## config.mk

```make
export PLATFORM = asap7
export DESIGN_NAME = frame_info_pack
export DESIGN_NICKNAME = d
export VERILOG_FILES = /design/src/rtl/frame_info_pack.sv
export SDC_FILE = /design/constraint.sdc
export NUM_CORES = 1
export LEC_CHECK = 0
export ABC_AREA = 1
export BUFFER_PORTS_ARGS = -buffer_cell BUFx2_ASAP7_75t_R
export CAP_MARGIN = 20
export CELL_PAD_IN_SITES_DETAIL_PLACEMENT = 2
export CELL_PAD_IN_SITES_GLOBAL_PLACEMENT = 2
export CORE_MARGIN = 1
export CORE_UTILIZATION = 25
export CORNER = BC
export DETAILED_ROUTE_END_ITERATION = 8
export MAX_ROUTING_LAYER = M5
export PLACE_DENSITY = 0.59
export SETUP_SLACK_MARGIN = 2.0
export SLEW_MARGIN = 20
export SYNTH_ARGS = -nofsm -noshare
export SYNTH_HDL_FRONTEND = slang
export SYNTH_SLANG_ARGS = --single-unit
export TNS_END_PERCENT = 10
```

## constraint.sdc

```tcl
# times in ps, capacitances in fF
create_clock -name clk -period 1800 [get_ports clk]
set_clock_uncertainty 5 [all_clocks]
set_input_delay 540 -clock clk [delete_from_list [all_inputs] [get_ports clk]]
set_output_delay 540 -clock clk [all_outputs]
set_load 0.5 [all_outputs]
```

## src/rtl/frame_info_pack.sv

```systemverilog
// -----------------------------------------------------------------------------
// frame_info_pack
//   Packs per-frame information into fixed-size 64-bit word segments for a
//   GigE Vision style command stream. Two segment types exist: an "info"
//   segment and a "statis" segment. Their field inputs are captured on the
//   cycle the start request is accepted. Each segment is then streamed word
//   by word, and a word moves whenever the downstream is ready.
//
// Ports
//   clk, reset           : clock, asynchronous active-high reset
//   i_info_start         : pulse requesting an info segment
//   i_statis_start       : pulse requesting a statis segment
//   i_ready              : downstream accepts a word this cycle
//   iv_*                 : field values, captured when a request is accepted
//   o_info_flag          : info segment active
//   o_statis_flag        : statis segment active
//   ov_dval              : word valid (per 4-byte lane)
//   ov_cmd_data          : current segment word
//   o_busy               : segment active, in gap, or request pending
//   o_overflow           : one-cycle pulse when a request was dropped
// -----------------------------------------------------------------------------
module frame_info_pack #(
    parameter int INFO_SIZE    = 256,
    parameter int STATIS_SIZE  = 256,
    parameter int SHORT_REG_WD = 16,
    parameter int REG_WD       = 32,
    parameter int LONG_REG_WD  = 64,
    parameter int GEV_DE_WD    = 2,
    parameter int GEV_DATA_WD  = 64
) (
    input  logic                    clk,
    input  logic                    reset,
    input  logic                    i_info_start,
    input  logic                    i_statis_start,
    input  logic                    i_ready,
    input  logic [LONG_REG_WD-1:0]  iv_block_id,
    input  logic [LONG_REG_WD-1:0]  iv_timestamp,
    input  logic [LONG_REG_WD-1:0]  iv_frame_interval,
    input  logic [REG_WD-1:0]       iv_pixel_format,
    input  logic [REG_WD-1:0]       iv_image_size,
    input  logic [REG_WD-1:0]       iv_payload_size,
    input  logic [SHORT_REG_WD-1:0] iv_width,
    input  logic [SHORT_REG_WD-1:0] iv_height,
    input  logic [SHORT_REG_WD-1:0] iv_offset_x,
    input  logic [SHORT_REG_WD-1:0] iv_offset_y,
    input  logic [SHORT_REG_WD-1:0] iv_chunk_info,
    input  logic [SHORT_REG_WD-1:0] iv_status_info,
    input  logic [REG_WD-1:0]       iv_expect_payload_size,
    input  logic [REG_WD-1:0]       iv_valid_payload_size,
    input  logic [SHORT_REG_WD-1:0] iv_status_statis,
    output logic                    o_info_flag,
    output logic                    o_statis_flag,
    output logic [GEV_DE_WD-1:0]    ov_dval,
    output logic [GEV_DATA_WD-1:0]  ov_cmd_data,
    output logic                    o_busy,
    output logic                    o_overflow
);

    localparam int INFO_WORDS   = INFO_SIZE / 8;
    localparam int STATIS_WORDS = STATIS_SIZE / 8;
    localparam int MAX_WORDS    = (INFO_WORDS > STATIS_WORDS) ? INFO_WORDS : STATIS_WORDS;
    localparam int CNT_WD       = (MAX_WORDS > 1) ? $clog2(MAX_WORDS) : 1;

    typedef enum logic [1:0] {
        ST_IDLE   = 2'd0,
        ST_INFO   = 2'd1,
        ST_STATIS = 2'd2,
        ST_GAP    = 2'd3
    } state_t;

    state_t              state_d, state_q;
    logic [CNT_WD-1:0]   cnt_d, cnt_q;
    logic                info_pend_d, info_pend_q;
    logic                statis_pend_d, statis_pend_q;
    logic                overflow_d, overflow_q;

    // Snapshot registers
    logic [LONG_REG_WD-1:0]  block_id_d, block_id_q;
    logic [LONG_REG_WD-1:0]  timestamp_d, timestamp_q;
    logic [LONG_REG_WD-1:0]  frame_interval_d, frame_interval_q;
    logic [REG_WD-1:0]       pixel_format_d, pixel_format_q;
    logic [REG_WD-1:0]       image_size_d, image_size_q;
    logic [REG_WD-1:0]       payload_size_d, payload_size_q;
    logic [SHORT_REG_WD-1:0] width_d, width_q;
    logic [SHORT_REG_WD-1:0] height_d, height_q;
    logic [SHORT_REG_WD-1:0] offset_x_d, offset_x_q;
    logic [SHORT_REG_WD-1:0] offset_y_d, offset_y_q;
    logic [SHORT_REG_WD-1:0] chunk_info_d, chunk_info_q;
    logic [SHORT_REG_WD-1:0] status_info_d, status_info_q;
    logic [REG_WD-1:0]       expect_size_d, expect_size_q;
    logic [REG_WD-1:0]       valid_size_d, valid_size_q;
    logic [SHORT_REG_WD-1:0] status_statis_d, status_statis_q;

    logic              info_accept;
    logic              statis_accept;
    logic [CNT_WD-1:0] last_word;
    logic              seg_active;
    logic [GEV_DATA_WD-1:0] cmd_data;

    // Request acceptance: a request of a type that is already pending or
    // being sent is dropped so the snapshot it would overwrite stays intact.
    always_comb begin
        info_accept   = i_info_start && !info_pend_q && (state_q != ST_INFO);
        statis_accept = i_statis_start && !statis_pend_q && (state_q != ST_STATIS);
        overflow_d    = (i_info_start && !info_accept) || (i_statis_start && !statis_accept);
    end

    // Snapshot capture on accepted requests
    always_comb begin
        block_id_d       = block_id_q;
        timestamp_d      = timestamp_q;
        frame_interval_d = frame_interval_q;
        pixel_format_d   = pixel_format_q;
        image_size_d     = image_size_q;
        payload_size_d   = payload_size_q;
        width_d          = width_q;
        height_d         = height_q;
        offset_x_d       = offset_x_q;
        offset_y_d       = offset_y_q;
        chunk_info_d     = chunk_info_q;
        status_info_d    = status_info_q;
        expect_size_d    = expect_size_q;
        valid_size_d     = valid_size_q;
        status_statis_d  = status_statis_q;
        if (info_accept) begin
            block_id_d       = iv_block_id;
            timestamp_d      = iv_timestamp;
            frame_interval_d = iv_frame_interval;
            pixel_format_d   = iv_pixel_format;
            image_size_d     = iv_image_size;
            payload_size_d   = iv_payload_size;
            width_d          = iv_width;
            height_d         = iv_height;
            offset_x_d       = iv_offset_x;
            offset_y_d       = iv_offset_y;
            chunk_info_d     = iv_chunk_info;
            status_info_d    = iv_status_info;
        end else begin
            block_id_d       = block_id_q;
        end
        if (statis_accept) begin
            expect_size_d    = iv_expect_payload_size;
            valid_size_d     = iv_valid_payload_size;
            status_statis_d  = iv_status_statis;
        end else begin
            expect_size_d    = expect_size_q;
        end
    end

    // Next-state, word counter and pending-latch logic
    always_comb begin
        state_d       = state_q;
        cnt_d         = cnt_q;
        info_pend_d   = info_pend_q | info_accept;
        statis_pend_d = statis_pend_q | statis_accept;
        last_word     = (state_q == ST_INFO) ? CNT_WD'(INFO_WORDS - 1) : CNT_WD'(STATIS_WORDS - 1);
        case (state_q)
            // GAP dispatches like IDLE: the GAP cycle itself already provides
            // the flag-low separation, so a queued segment starts right after.
            // A same-cycle request is included so the flag rises one cycle
            // after the start pulse.
            ST_IDLE, ST_GAP: begin
                cnt_d = {CNT_WD{1'b0}};
                if (info_pend_d) begin
                    state_d     = ST_INFO;
                    info_pend_d = 1'b0;
                end else if (statis_pend_d) begin
                    state_d       = ST_STATIS;
                    statis_pend_d = 1'b0;
                end else begin
                    state_d = ST_IDLE;
                end
            end
            ST_INFO, ST_STATIS: begin
                if (i_ready) begin
                    if (cnt_q == last_word) begin
                        state_d = ST_GAP;
                        cnt_d   = {CNT_WD{1'b0}};
                    end else begin
                        cnt_d = cnt_q + CNT_WD'(1);
                    end
                end else begin
                    cnt_d = cnt_q;
                end
            end
            default: begin
                state_d = ST_IDLE;
                cnt_d   = {CNT_WD{1'b0}};
            end
        endcase
    end

    // Segment word selection from the snapshot
    always_comb begin
        cmd_data = {GEV_DATA_WD{1'b0}};
        if (state_q == ST_INFO) begin
            case (cnt_q)
                CNT_WD'(0): cmd_data = block_id_q;
                CNT_WD'(1): cmd_data = timestamp_q;
                CNT_WD'(2): cmd_data = {16'h0000, width_q, pixel_format_q};
                CNT_WD'(3): cmd_data = {16'h0000, offset_x_q, 16'h0000, height_q};
                CNT_WD'(4): cmd_data = {16'h0000, chunk_info_q, 16'h0000, offset_y_q};
                CNT_WD'(5): cmd_data = {payload_size_q, image_size_q};
                CNT_WD'(6): cmd_data = frame_interval_q;
                CNT_WD'(7): cmd_data = {48'h0000_0000_0000, status_info_q};
                default:    cmd_data = {GEV_DATA_WD{1'b0}};
            endcase
        end else if (state_q == ST_STATIS) begin
            case (cnt_q)
                CNT_WD'(0): cmd_data = {valid_size_q, expect_size_q};
                CNT_WD'(1): cmd_data = {48'h0000_0000_0000, status_statis_q};
                default:    cmd_data = {GEV_DATA_WD{1'b0}};
            endcase
        end else begin
            cmd_data = {GEV_DATA_WD{1'b0}};
        end
    end

    // State, counter, latches and snapshots
    always_ff @(posedge clk or posedge reset) begin
        if (reset) begin
            state_q          <= ST_IDLE;
            cnt_q            <= {CNT_WD{1'b0}};
            info_pend_q      <= 1'b0;
            statis_pend_q    <= 1'b0;
            overflow_q       <= 1'b0;
            block_id_q       <= {LONG_REG_WD{1'b0}};
            timestamp_q      <= {LONG_REG_WD{1'b0}};
            frame_interval_q <= {LONG_REG_WD{1'b0}};
            pixel_format_q   <= {REG_WD{1'b0}};
            image_size_q     <= {REG_WD{1'b0}};
            payload_size_q   <= {REG_WD{1'b0}};
            width_q          <= {SHORT_REG_WD{1'b0}};
            height_q         <= {SHORT_REG_WD{1'b0}};
            offset_x_q       <= {SHORT_REG_WD{1'b0}};
            offset_y_q       <= {SHORT_REG_WD{1'b0}};
            chunk_info_q     <= {SHORT_REG_WD{1'b0}};
            status_info_q    <= {SHORT_REG_WD{1'b0}};
            expect_size_q    <= {REG_WD{1'b0}};
            valid_size_q     <= {REG_WD{1'b0}};
            status_statis_q  <= {SHORT_REG_WD{1'b0}};
        end else begin
            state_q          <= state_d;
            cnt_q            <= cnt_d;
            info_pend_q      <= info_pend_d;
            statis_pend_q    <= statis_pend_d;
            overflow_q       <= overflow_d;
            block_id_q       <= block_id_d;
            timestamp_q      <= timestamp_d;
            frame_interval_q <= frame_interval_d;
            pixel_format_q   <= pixel_format_d;
            image_size_q     <= image_size_d;
            payload_size_q   <= payload_size_d;
            width_q          <= width_d;
            height_q         <= height_d;
            offset_x_q       <= offset_x_d;
            offset_y_q       <= offset_y_d;
            chunk_info_q     <= chunk_info_d;
            status_info_q    <= status_info_d;
            expect_size_q    <= expect_size_d;
            valid_size_q     <= valid_size_d;
            status_statis_q  <= status_statis_d;
        end
    end

    // Outputs: flags follow the state register; dval mirrors i_ready only
    // inside a segment so a transfer is exactly "flag and ready".
    always_comb begin
        seg_active    = (state_q == ST_INFO) || (state_q == ST_STATIS);
        o_info_flag   = (state_q == ST_INFO);
        o_statis_flag = (state_q == ST_STATIS);
        ov_dval       = seg_active ? {GEV_DE_WD{i_ready}} : {GEV_DE_WD{1'b0}};
        ov_cmd_data   = cmd_data;
        o_busy        = (state_q != ST_IDLE) || info_pend_q || statis_pend_q;
        o_overflow    = overflow_q;
    end

endmodule

```

==> results.toml, run 1 <==
[layout]
n_antenna_cell = 0
drive_gt1_share_pct = 33.6
multi_input_area_um2 = 185
final-seq-area_um2 = 180
fill_cells = 8039
synthToLayoutAreaGrowth_pct = 18.7
nets = 3824

[synthesis]
ys.flop_type = "DFFASRHQNx1"
synth_area_um2 = 387
async_flop_share_pct = 100
synth_commonest_cells = "NAND2x1 (582), DFFASRHQNx1 (474), OA21x2 (467)"
yosys.area.top_type = "DFFASRHQNx1"
yosys_warnings = 1
ys_seq_area_share_pct = 46.4
synth.avg_cell_area_um2 = 0.157
ys_seq_elements = 474
synth_most_common_cell = "NAND2x1"
yosysTopAreaCellShare_pct = 46.4
syn_inst = 2468
synth_area_leaders = "DFFASRHQNx1 (46%), NAND2x1 (13%), OA21x2 (12%)"
synth_cell_type_count = 32

[outcome]
status = "complete, no violations"

[sta]
whs_ps = 43.1
min_period_ps = 1150
slew_violations = 0
post-route-period-util_pct = 63.9
worst_pin_slew_ps = 294
fmax_ghz = 0.869
setup_viol = 0
finalHoldViolCount = 0
timing.setup.tns_ps = 0
slew_headroom_pct = 8.25
rsz0062_at_grt = "false"

[min_path]
hold_class = "reg2reg"

[die]
chipWidth_um = 41.4
rows = 145
core_area_um2 = 1540
initial_core_util_pct = 25.2
io_pins = 539
fp.dieArea_um2 = 1710
die_height_um = 41.4

[clocking]
root_buffer = "BUFx8"
cts-resized-gates = 0
htree_levels = 1
clock_latency_ps = 80
ctsLongestPathBuffers = 3
cts_setup_buffers = 0
cts_buffers = 30
path_clk_slew_ps = 14
postCtsHoldBufs = 0
cts_tree = "built"
cts_sinks = 474

[drt]
drt_iter0_markers = 439
totalWireLength_um = 12200
vias_per_cell = 6.99
wl_per_cell_um = 3.26
drc = 0
antenna_left = 0
vias = 26200
first_pass_iters = 4

[global_route]
grt_pass1_wl_um = 17200
grt_max_degree = 118
gr-usage-all-layers_pct = 10.9
grt_pass1_vias = 24700
grt_overflow = 0

[power]
power_density_nw_per_um2 = 5280
power.leakage_nw = 223
ir_drop_uv = 1560

[placed_design]
dp_hpwl_um = 8780
finalWeightedCongestion = 0.596
io_buffers = 538

[setup_path]
cp-end-kind = "output port"
worst_ep_required_time_ps = 1255
critPathKind = "in2out"
startpoint_type = "input port"
cp_max_fo = 5
arrival_ps = 605

[run]
maxCapViolCount = 0
## cell usage in the layout, fill, tap and decap left out, drive strengths merged
cell type / synthesis / layout
AND2: 4 / 4
AO21: 3 / 3
AO22: 1 / 1
AO32: 2 / 2
AOI21: 2 / 2
AOI211: 1 / 1
BUF: 199 / 630
CKINVDC: 0 / 1
DFFASRHQN: 474 / 474
INV: 115 / 119
NAND2: 589 / 589
NAND3: 130 / 130
NOR2: 109 / 109
NOR3: 192 / 192
OA21: 467 / 467
OAI21: 80 / 80
OAI22: 63 / 63
OR2: 1 / 1
OR3: 1 / 1
OR4: 34 / 34
TIEHI: 1 / 474
## critical path, stage by stage
cell,delay [ps]
BUFx2,14
INVx1,10
NOR2x1,19
BUFx2,21
## flip-flops by register name, indices dropped and copies added, names as in the netlist, 32 cells and up
register	cells
block_id_q	64
frame_interval_q	64
timestamp_q	64
expect_size_q	32
image_size_q	32
payload_size_q	32
pixel_format_q	32
valid_size_q	32
## path summary, 6_finish.rpt
| kind | to | slack (ps) | startpoint | cells past startpoint |
|---|---|---|---|---|
| worst min-delay path | expect_size_q[0] | 43 | expect_size_q[0] | 2 |
| worst min register to register | expect_size_q[0] | 43 | expect_size_q[0] | 2 |
| max in group asynchronous | expect_size_q[3] | 1083 | reset | 4 |
| min in group asynchronous | payload_size_q[13] | 466 | reset | 2 |
| worst max register to register | valid_size_q[22] | 1313 | state_q[0] | 8 |
| worst max-delay path | ov_dval[0] | 650 | i_ready | 4 |
## stage by stage
stage / total power, mW / setup WS, ps / cells / util (%) / area, um^2
2_1_floorplan: 1.90 / 343 / 2941 / - / 408
3_3_place_gp: 2.08 / 648 / 3678 / 28.9 / 444
3_5_place_dp: 2.09 / 648 / 3679 / 28.9 / 445
4_1_cts: 2.45 / 647 / 3733 / 29.7 / 458
5_1_grt: 2.53 / 646 / 3740 / 29.9 / 460
6_report: 2.43 / 650 / 3740 / 29.9 / 460
## cell families (layout without fill, tap and decap cells)
logic type             Yosys count  after routing  synth area share (%)
flip-flops                     474            474                  46.4
other                            1            474                0.0113
AND/OR/NAND/NOR               1060           1060                  30.3
AO/OA/AOI/OAI                  619            619                  17.3
buffers and inverters          314            750                  5.95
## final cells by class
cell class / count / share of cell area (%)
multi-input cells: 1679 / 40.3
flip-flops and latches: 474 / 39.1
repair buffers: 581 / 9.88
tie cells: 474 / 4.51
clock buffers: 49 / 2.72
well taps: 363 / 2.30
inverters: 115 / 1.14
clock inverters: 5 / 0.149
## per-layer routing
layer  global-route usage [%]  vias to the layer above  routed length [um]
M1                          -                     9486                   -
M2                       19.7                    15300                5150
M3                       16.0                     1009                5480
M4                       3.26                      338                1030
M5                       2.29                        0                 552
M6                          -                        0                   0
M7                          -                        -                   0
## power by group
group | total (mW) | internal [mW] | switching (mW) | leakage, nW
Combinational | 1.19 | 0.567 | 0.623 | 152
Clock | 0.352 | 0.197 | 0.155 | 12.6
Sequential | 0.885 | 0.704 | 0.181 | 58.3
Total | 2.43 | 1.47 | 0.958 | 223
No activity file was read; power rests on OpenSTA's default activity.
==> run 2: changes to the inputs <==
Settings changed: ABC_AREA 1 to 0, PLACE_DENSITY 0.59 to 0.61.
Clock period 1800 ps to 940 ps, I/O delays scaled along.
==> results.toml, run 2 <==
[clocking]
cts_buffers = 28
cts_tree = "built"
cts_setup_buffers = 0
clock_latency_ps = 78
htree_levels = 1
root_buffer = "BUFx8"
cts-resized-gates = 0
postCtsHoldBufs = 0
ctsLongestPathBuffers = 3
path_clk_slew_ps = 14
cts_sinks = 474

[setup_path]
startpoint = "cnt_q[0]"
worst-path-buf-inv = 2
critPathKind = "reg2out"
rr_worst_depth = 8
crit_chain = "NAND2x1, OR2x2, BUFx3, OAI22x1, OR4x1, AO22x1, BUFx2"
crit_family = "simple AND/OR/NAND/NOR gates"
worst_ep_required_time_ps = 653
timing.rr.start = "state_q[0]"
startpoint_type = "flop"
slowest_stage = "DFFASRHQNx1"
cp-end-kind = "output port"
rr_endpoint = "payload_size_q[16]"
rrSetupSlack_ps = 460
cp_max_fo = 29
max_stage_delay_ps = 92
arrival_ps = 448

[synthesis]
ys_seq_area_share_pct = 53.7
yosysTopAreaCellShare_pct = 53.7
synth-compound-area-share_pct = 26.7
synth_simple_gate_area_share_pct = 14.5
synth_area_leaders = "DFFASRHQNx1 (54%), OA21x2 (14%), NAND2x1 (12%)"
synth-xor-area-share_pct = 0.144
synth_most_common_cell = "DFFASRHQNx1"
ys_seq_elements = 474
async_flop_share_pct = 100
synth_cell_type_count = 34
synth_comb_area_leader = "compound AO/OA/AOI/OAI gates"
ys.flop_type = "DFFASRHQNx1"
yosys.area.top_type = "DFFASRHQNx1"
synth-adder-area-share_pct = 0
synth.avg_cell_area_um2 = 0.168
syn_inst = 1994
synth_commonest_cells = "DFFASRHQNx1 (474), OA21x2 (472), NAND2x1 (469)"
synth_area_um2 = 334
yosys_warnings = 1

[global_route]
gr-usage-all-layers_pct = 11.9
grt_max_degree = 124
grt_overflow = 0
grt_pass1_wl_um = 16300
grt_pass1_vias = 23000

[power]
power.leakage_nw = 193
power_density_nw_per_um2 = 10200
p_total_mw = 4.15
ir_drop_uv = 2350

[sta]
slew_headroom_pct = 29.5
setup_viol = 0
finalHoldViolCount = 0
whs_ps = 42.7
fmax_ghz = 1.36
min_period_ps = 735
slew_violations = 0
post-route-period-util_pct = 78.2
worst_pin_slew_ps = 226
rsz0062_at_grt = "false"
timing.setup.tns_ps = 0

[die]
fp.dieArea_um2 = 1490
rows = 135
die_height_um = 38.6
chipWidth_um = 38.6
initial_core_util_pct = 25.1
core_area_um2 = 1330
io_pins = 539

[placed_design]
io_buffers = 538
dp_hpwl_um = 8440
finalWeightedCongestion = 0.641

[layout]
utilization_pct = 30.5
nets = 3370
n_antenna_cell = 0
layout_common_cells = "BUFx2 (542), DFFASRHQNx1 (474), TIEHIx1 (474)"
drive_gt1_share_pct = 41.6
synthToLayoutAreaGrowth_pct = 21.3
top_regs = "block_id_q: 64 flops, frame_interval_q: 64 flops, timestamp_q: 64 flops"
layout_commonest_cell = "BUFx2"

[min_path]
min-delay-start = "timestamp_q[35]"
hold_depth = 2
hold_class = "reg2reg"
hold_end = "timestamp_q[35]"

[drt]
first_pass_iters = 4
antenna_left = 0
totalWireLength_um = 11700
wl_per_cell_um = 3.59
vias = 24500
drt_iter0_markers = 493
vias_per_cell = 7.51
drc = 0

[outcome]
status = "complete, no violations"

[run]
maxCapViolCount = 0
## run 2: worst max path at each step
stage | end | slack [ps] | cells past startpoint
5_1_grt | ov_cmd_data[13] | 188 | 7
4_1_cts | ov_cmd_data[36] | 201 | 7
3_3_place_gp | ov_cmd_data[36] | 293 | 7
3_5_place_dp | ov_cmd_data[36] | 296 | 7
6_report | ov_cmd_data[2] | 205 | 7
2_1_floorplan | block_id_q[0] | 200 | 1
## run 2: per-stage QoR
stage	cell area, um^2	std cells	setup slack [ps]
after global placement	392	3202	293
after detailed placement	392	3202	296
final	406	3261	205
after floorplan	355	2467	200
after global routing	406	3261	188
after CTS	404	3254	201
## run 2: cell type report
cell class | count | area [um^2]
clock inverter | 12 | 0.977
fill | 6882 | 925
multi-input combinational | 1328 | 138
tap | 338 | 9.86
clock buffer | 40 | 10.5
sequential | 474 | 180
timing repair buffer | 573 | 44.6
inverter | 22 | 1.12
tie | 474 | 20.7
## run 2: per-layer routing
layer,track usage [%],vias up,wire length (um)
M1,-,8268,-
M5,2.24,0,512
M3,17.9,1322,5420
M6,-,0,0
M7,-,-,0
M2,21.1,14600,4650
M4,3.69,334,1130
## run 2: tightest hold or removal path: stages, from the launching register on
cell,delay [ps]
DFFASRHQNx1,42
NAND2x1,7
OA21x2,12
## run 2: kinds of logic (layout without fill, tap and decap cells)
| logic type | count (synthesis) | count (layout) |
|---|---|---|
| compound gates | 780 | 780 |
| other cells | 1 | 474 |
| buf+inv | 191 | 647 |
| flops | 474 | 474 |
| simple gates | 545 | 545 |
| xor+xnor | 3 | 3 |
## run 2: power by group
group	switching, mW	internal (mW)	leakage [nW]
Clock	0.294	0.321	11.0
Sequential	0.346	1.35	58.3
Combinational	0.851	0.993	124
==> run 3: changes to the inputs <==
Settings changed: ABC_AREA 0 to 1, PLACE_DENSITY 0.61 to 0.59.
Clock period 940 ps to 705 ps, I/O delays scaled along.
==> results.toml, run 3 (same netlist as run 1, synthesis figures left out) <==
[drt]
drt_iter0_markers = 417
wl_per_cell_um = 3.32
first_pass_iters = 4
vias = 26500
antenna_left = 0
totalWireLength_um = 12500
drc = 0
vias_per_cell = 7.04

[sta]
fmax_ghz = 1.51
setup_viol = 0
post-route-period-util_pct = 93.8
rsz0062_at_grt = "false"
timing.setup.tns_ps = 0
slew_headroom_pct = 35.8
min_period_ps = 661
finalHoldViolCount = 0
slew_violations = 0
worst_pin_slew_ps = 205

[layout]
n_antenna_cell = 0
stdcell_area_um2 = 461
top_regs = "block_id_q: 64 flops, frame_interval_q: 64 flops, timestamp_q: 64 flops"
drive_gt1_share_pct = 34.0
synthToLayoutAreaGrowth_pct = 19.1
nets = 3845
layout_common_cells = "NAND2x1 (579), BUFx2 (541), DFFASRHQNx1 (474), TIEHIx1 (474), OA21x2 (467)"
layout_commonest_cell = "NAND2x1"

[clocking]
root_buffer = "BUFx8"
ctsLongestPathBuffers = 3
cts_buffers = 30
htree_levels = 1
cts_sinks = 474
clock_latency_ps = 81
cts_tree = "built"
path_clk_slew_ps = 14

[setup_path]
rr_endpoint = "image_size_q[2]"
slowest_stage = "DFFASRHQNx1"
rr_worst_depth = 9
rrSetupSlack_ps = 266
critPathKind = "reg2out"
worst_ep_required_time_ps = 489
max_stage_delay_ps = 67
timing.rr.start = "state_q[1]"
cp-end-kind = "output port"
crit_chain = "NAND2x2, NOR2x2, BUFx6f, NAND2x2, BUFx3, OAI22x1, NAND2x1, NAND2x1, BUFx2"
startpoint_type = "flop"
arrival_ps = 445
cp_max_fo = 42

[global_route]
grt_max_degree = 97
grt_pass1_vias = 24700
gr-usage-all-layers_pct = 11.1
grt_overflow = 0
grt_pass1_wl_um = 17500

[power]
internal_power_mw = 3.73
p_clk_share_pct = 14.6
netSwitchingFraction_pct = 39.8
ir_drop_uv = 3210
power.leakage_nw = 224
switching_power_mw = 2.47
p_seq_share_pct = 36.7
p_comb_share_pct = 48.7
power_density_nw_per_um2 = 13400

[die]
chipWidth_um = 41.4
fp.dieArea_um2 = 1710
die_height_um = 41.4
core_area_um2 = 1540
initial_core_util_pct = 25.2
io_pins = 539
rows = 145

[placed_design]
dp_hpwl_um = 9240
place_area_um2 = 446
finalWeightedCongestion = 0.608
io_buffers = 538

[min_path]
hold_end = "payload_size_q[11]"
hold_class = "reg2reg"
hold_depth = 2
min-delay-start = "payload_size_q[11]"

[run]
maxCapViolCount = 0

[outcome]
status = "complete, no violations"
run 3: critical path: cells and delay by family, from the launching register on:
kind / cells / cell delay (ps)
and+or+nand+nor: 5 / 102
buffers and inverters: 3 / 71
DFF: 1 / 67
AOI/OAI and AO/OA: 1 / 21
run 3: final cells by class:
| cell class | instances | area, um^2 |
|---|---|---|
| repair buffers | 602 | 46.6 |
| tie cells | 474 | 20.7 |
| inverters | 115 | 5.28 |
| well taps | 363 | 10.6 |
| clock inverters | 9 | 0.977 |
| fillers | 8148 | 1080 |
| multi-input cells | 1679 | 185 |
| flip-flops and latches | 474 | 180 |
| clock buffers | 46 | 12.3 |
run 3: layer usage:
| metal | track usage, % | routed length (um) |
|---|---|---|
| M6 | - | 0 |
| M2 | 20.1 | 5220 |
| M7 | - | 0 |
| M4 | 3.22 | 1040 |
| M5 | 1.74 | 426 |
| M3 | 16.8 | 5800 |
run 3: power by group through the flow:
stage / clock network [mW] / registers, mW / logic (mW)
floorplan: 0 / 2.26 / 2.55
global placement: 0 / 2.31 / 3.03
detailed placement: 0 / 2.31 / 3.04
CTS: 0.930 / 2.29 / 3.05
global route: 0.959 / 2.31 / 3.19
finish: 0.904 / 2.28 / 3.02
run 3: worst max path at each step:
| stage | start | endpoint | slack [ps] | cells past startpoint |
|---|---|---|---|---|
| 3_3_place_gp | cnt_q[3] | ov_cmd_data[2] | 125 | 9 |
| 6_report | cnt_q[4] | ov_cmd_data[1] | 44 | 9 |
| 2_1_floorplan | reset | block_id_q[0] | 35 | 1 |
| 5_1_grt | state_q[0] | ov_cmd_data[62] | 19 | 7 |
| 3_5_place_dp | cnt_q[3] | ov_cmd_data[3] | 123 | 9 |
| 4_1_cts | cnt_q[4] | ov_cmd_data[2] | 26 | 9 |
run 3: repair_timing:
item,in CTS,in global routing
gates resized for setup,0,0
setup endpoints to repair,0,15
hold buffers,0,0
setup buffers,0,7
run 3: stage by stage:
| step | std cells | setup slack (ps) | util (%) | power [mW] | hold slack [ps] |
|---|---|---|---|---|---|
| global placement | 3697 | 125 | 29.0 | 5.34 | 42.8 |
| global route | 3762 | 18.7 | 30.0 | 6.47 | 44.0 |
| CTS | 3752 | 25.7 | 29.9 | 6.26 | 43.4 |
| finish | 3762 | 43.8 | 30.0 | 6.20 | 43.2 |
| floorplan | 2941 | 35.1 | - | 4.81 | 39.3 |
| detailed placement | 3697 | 123 | 29.0 | 5.34 | 43.1 |
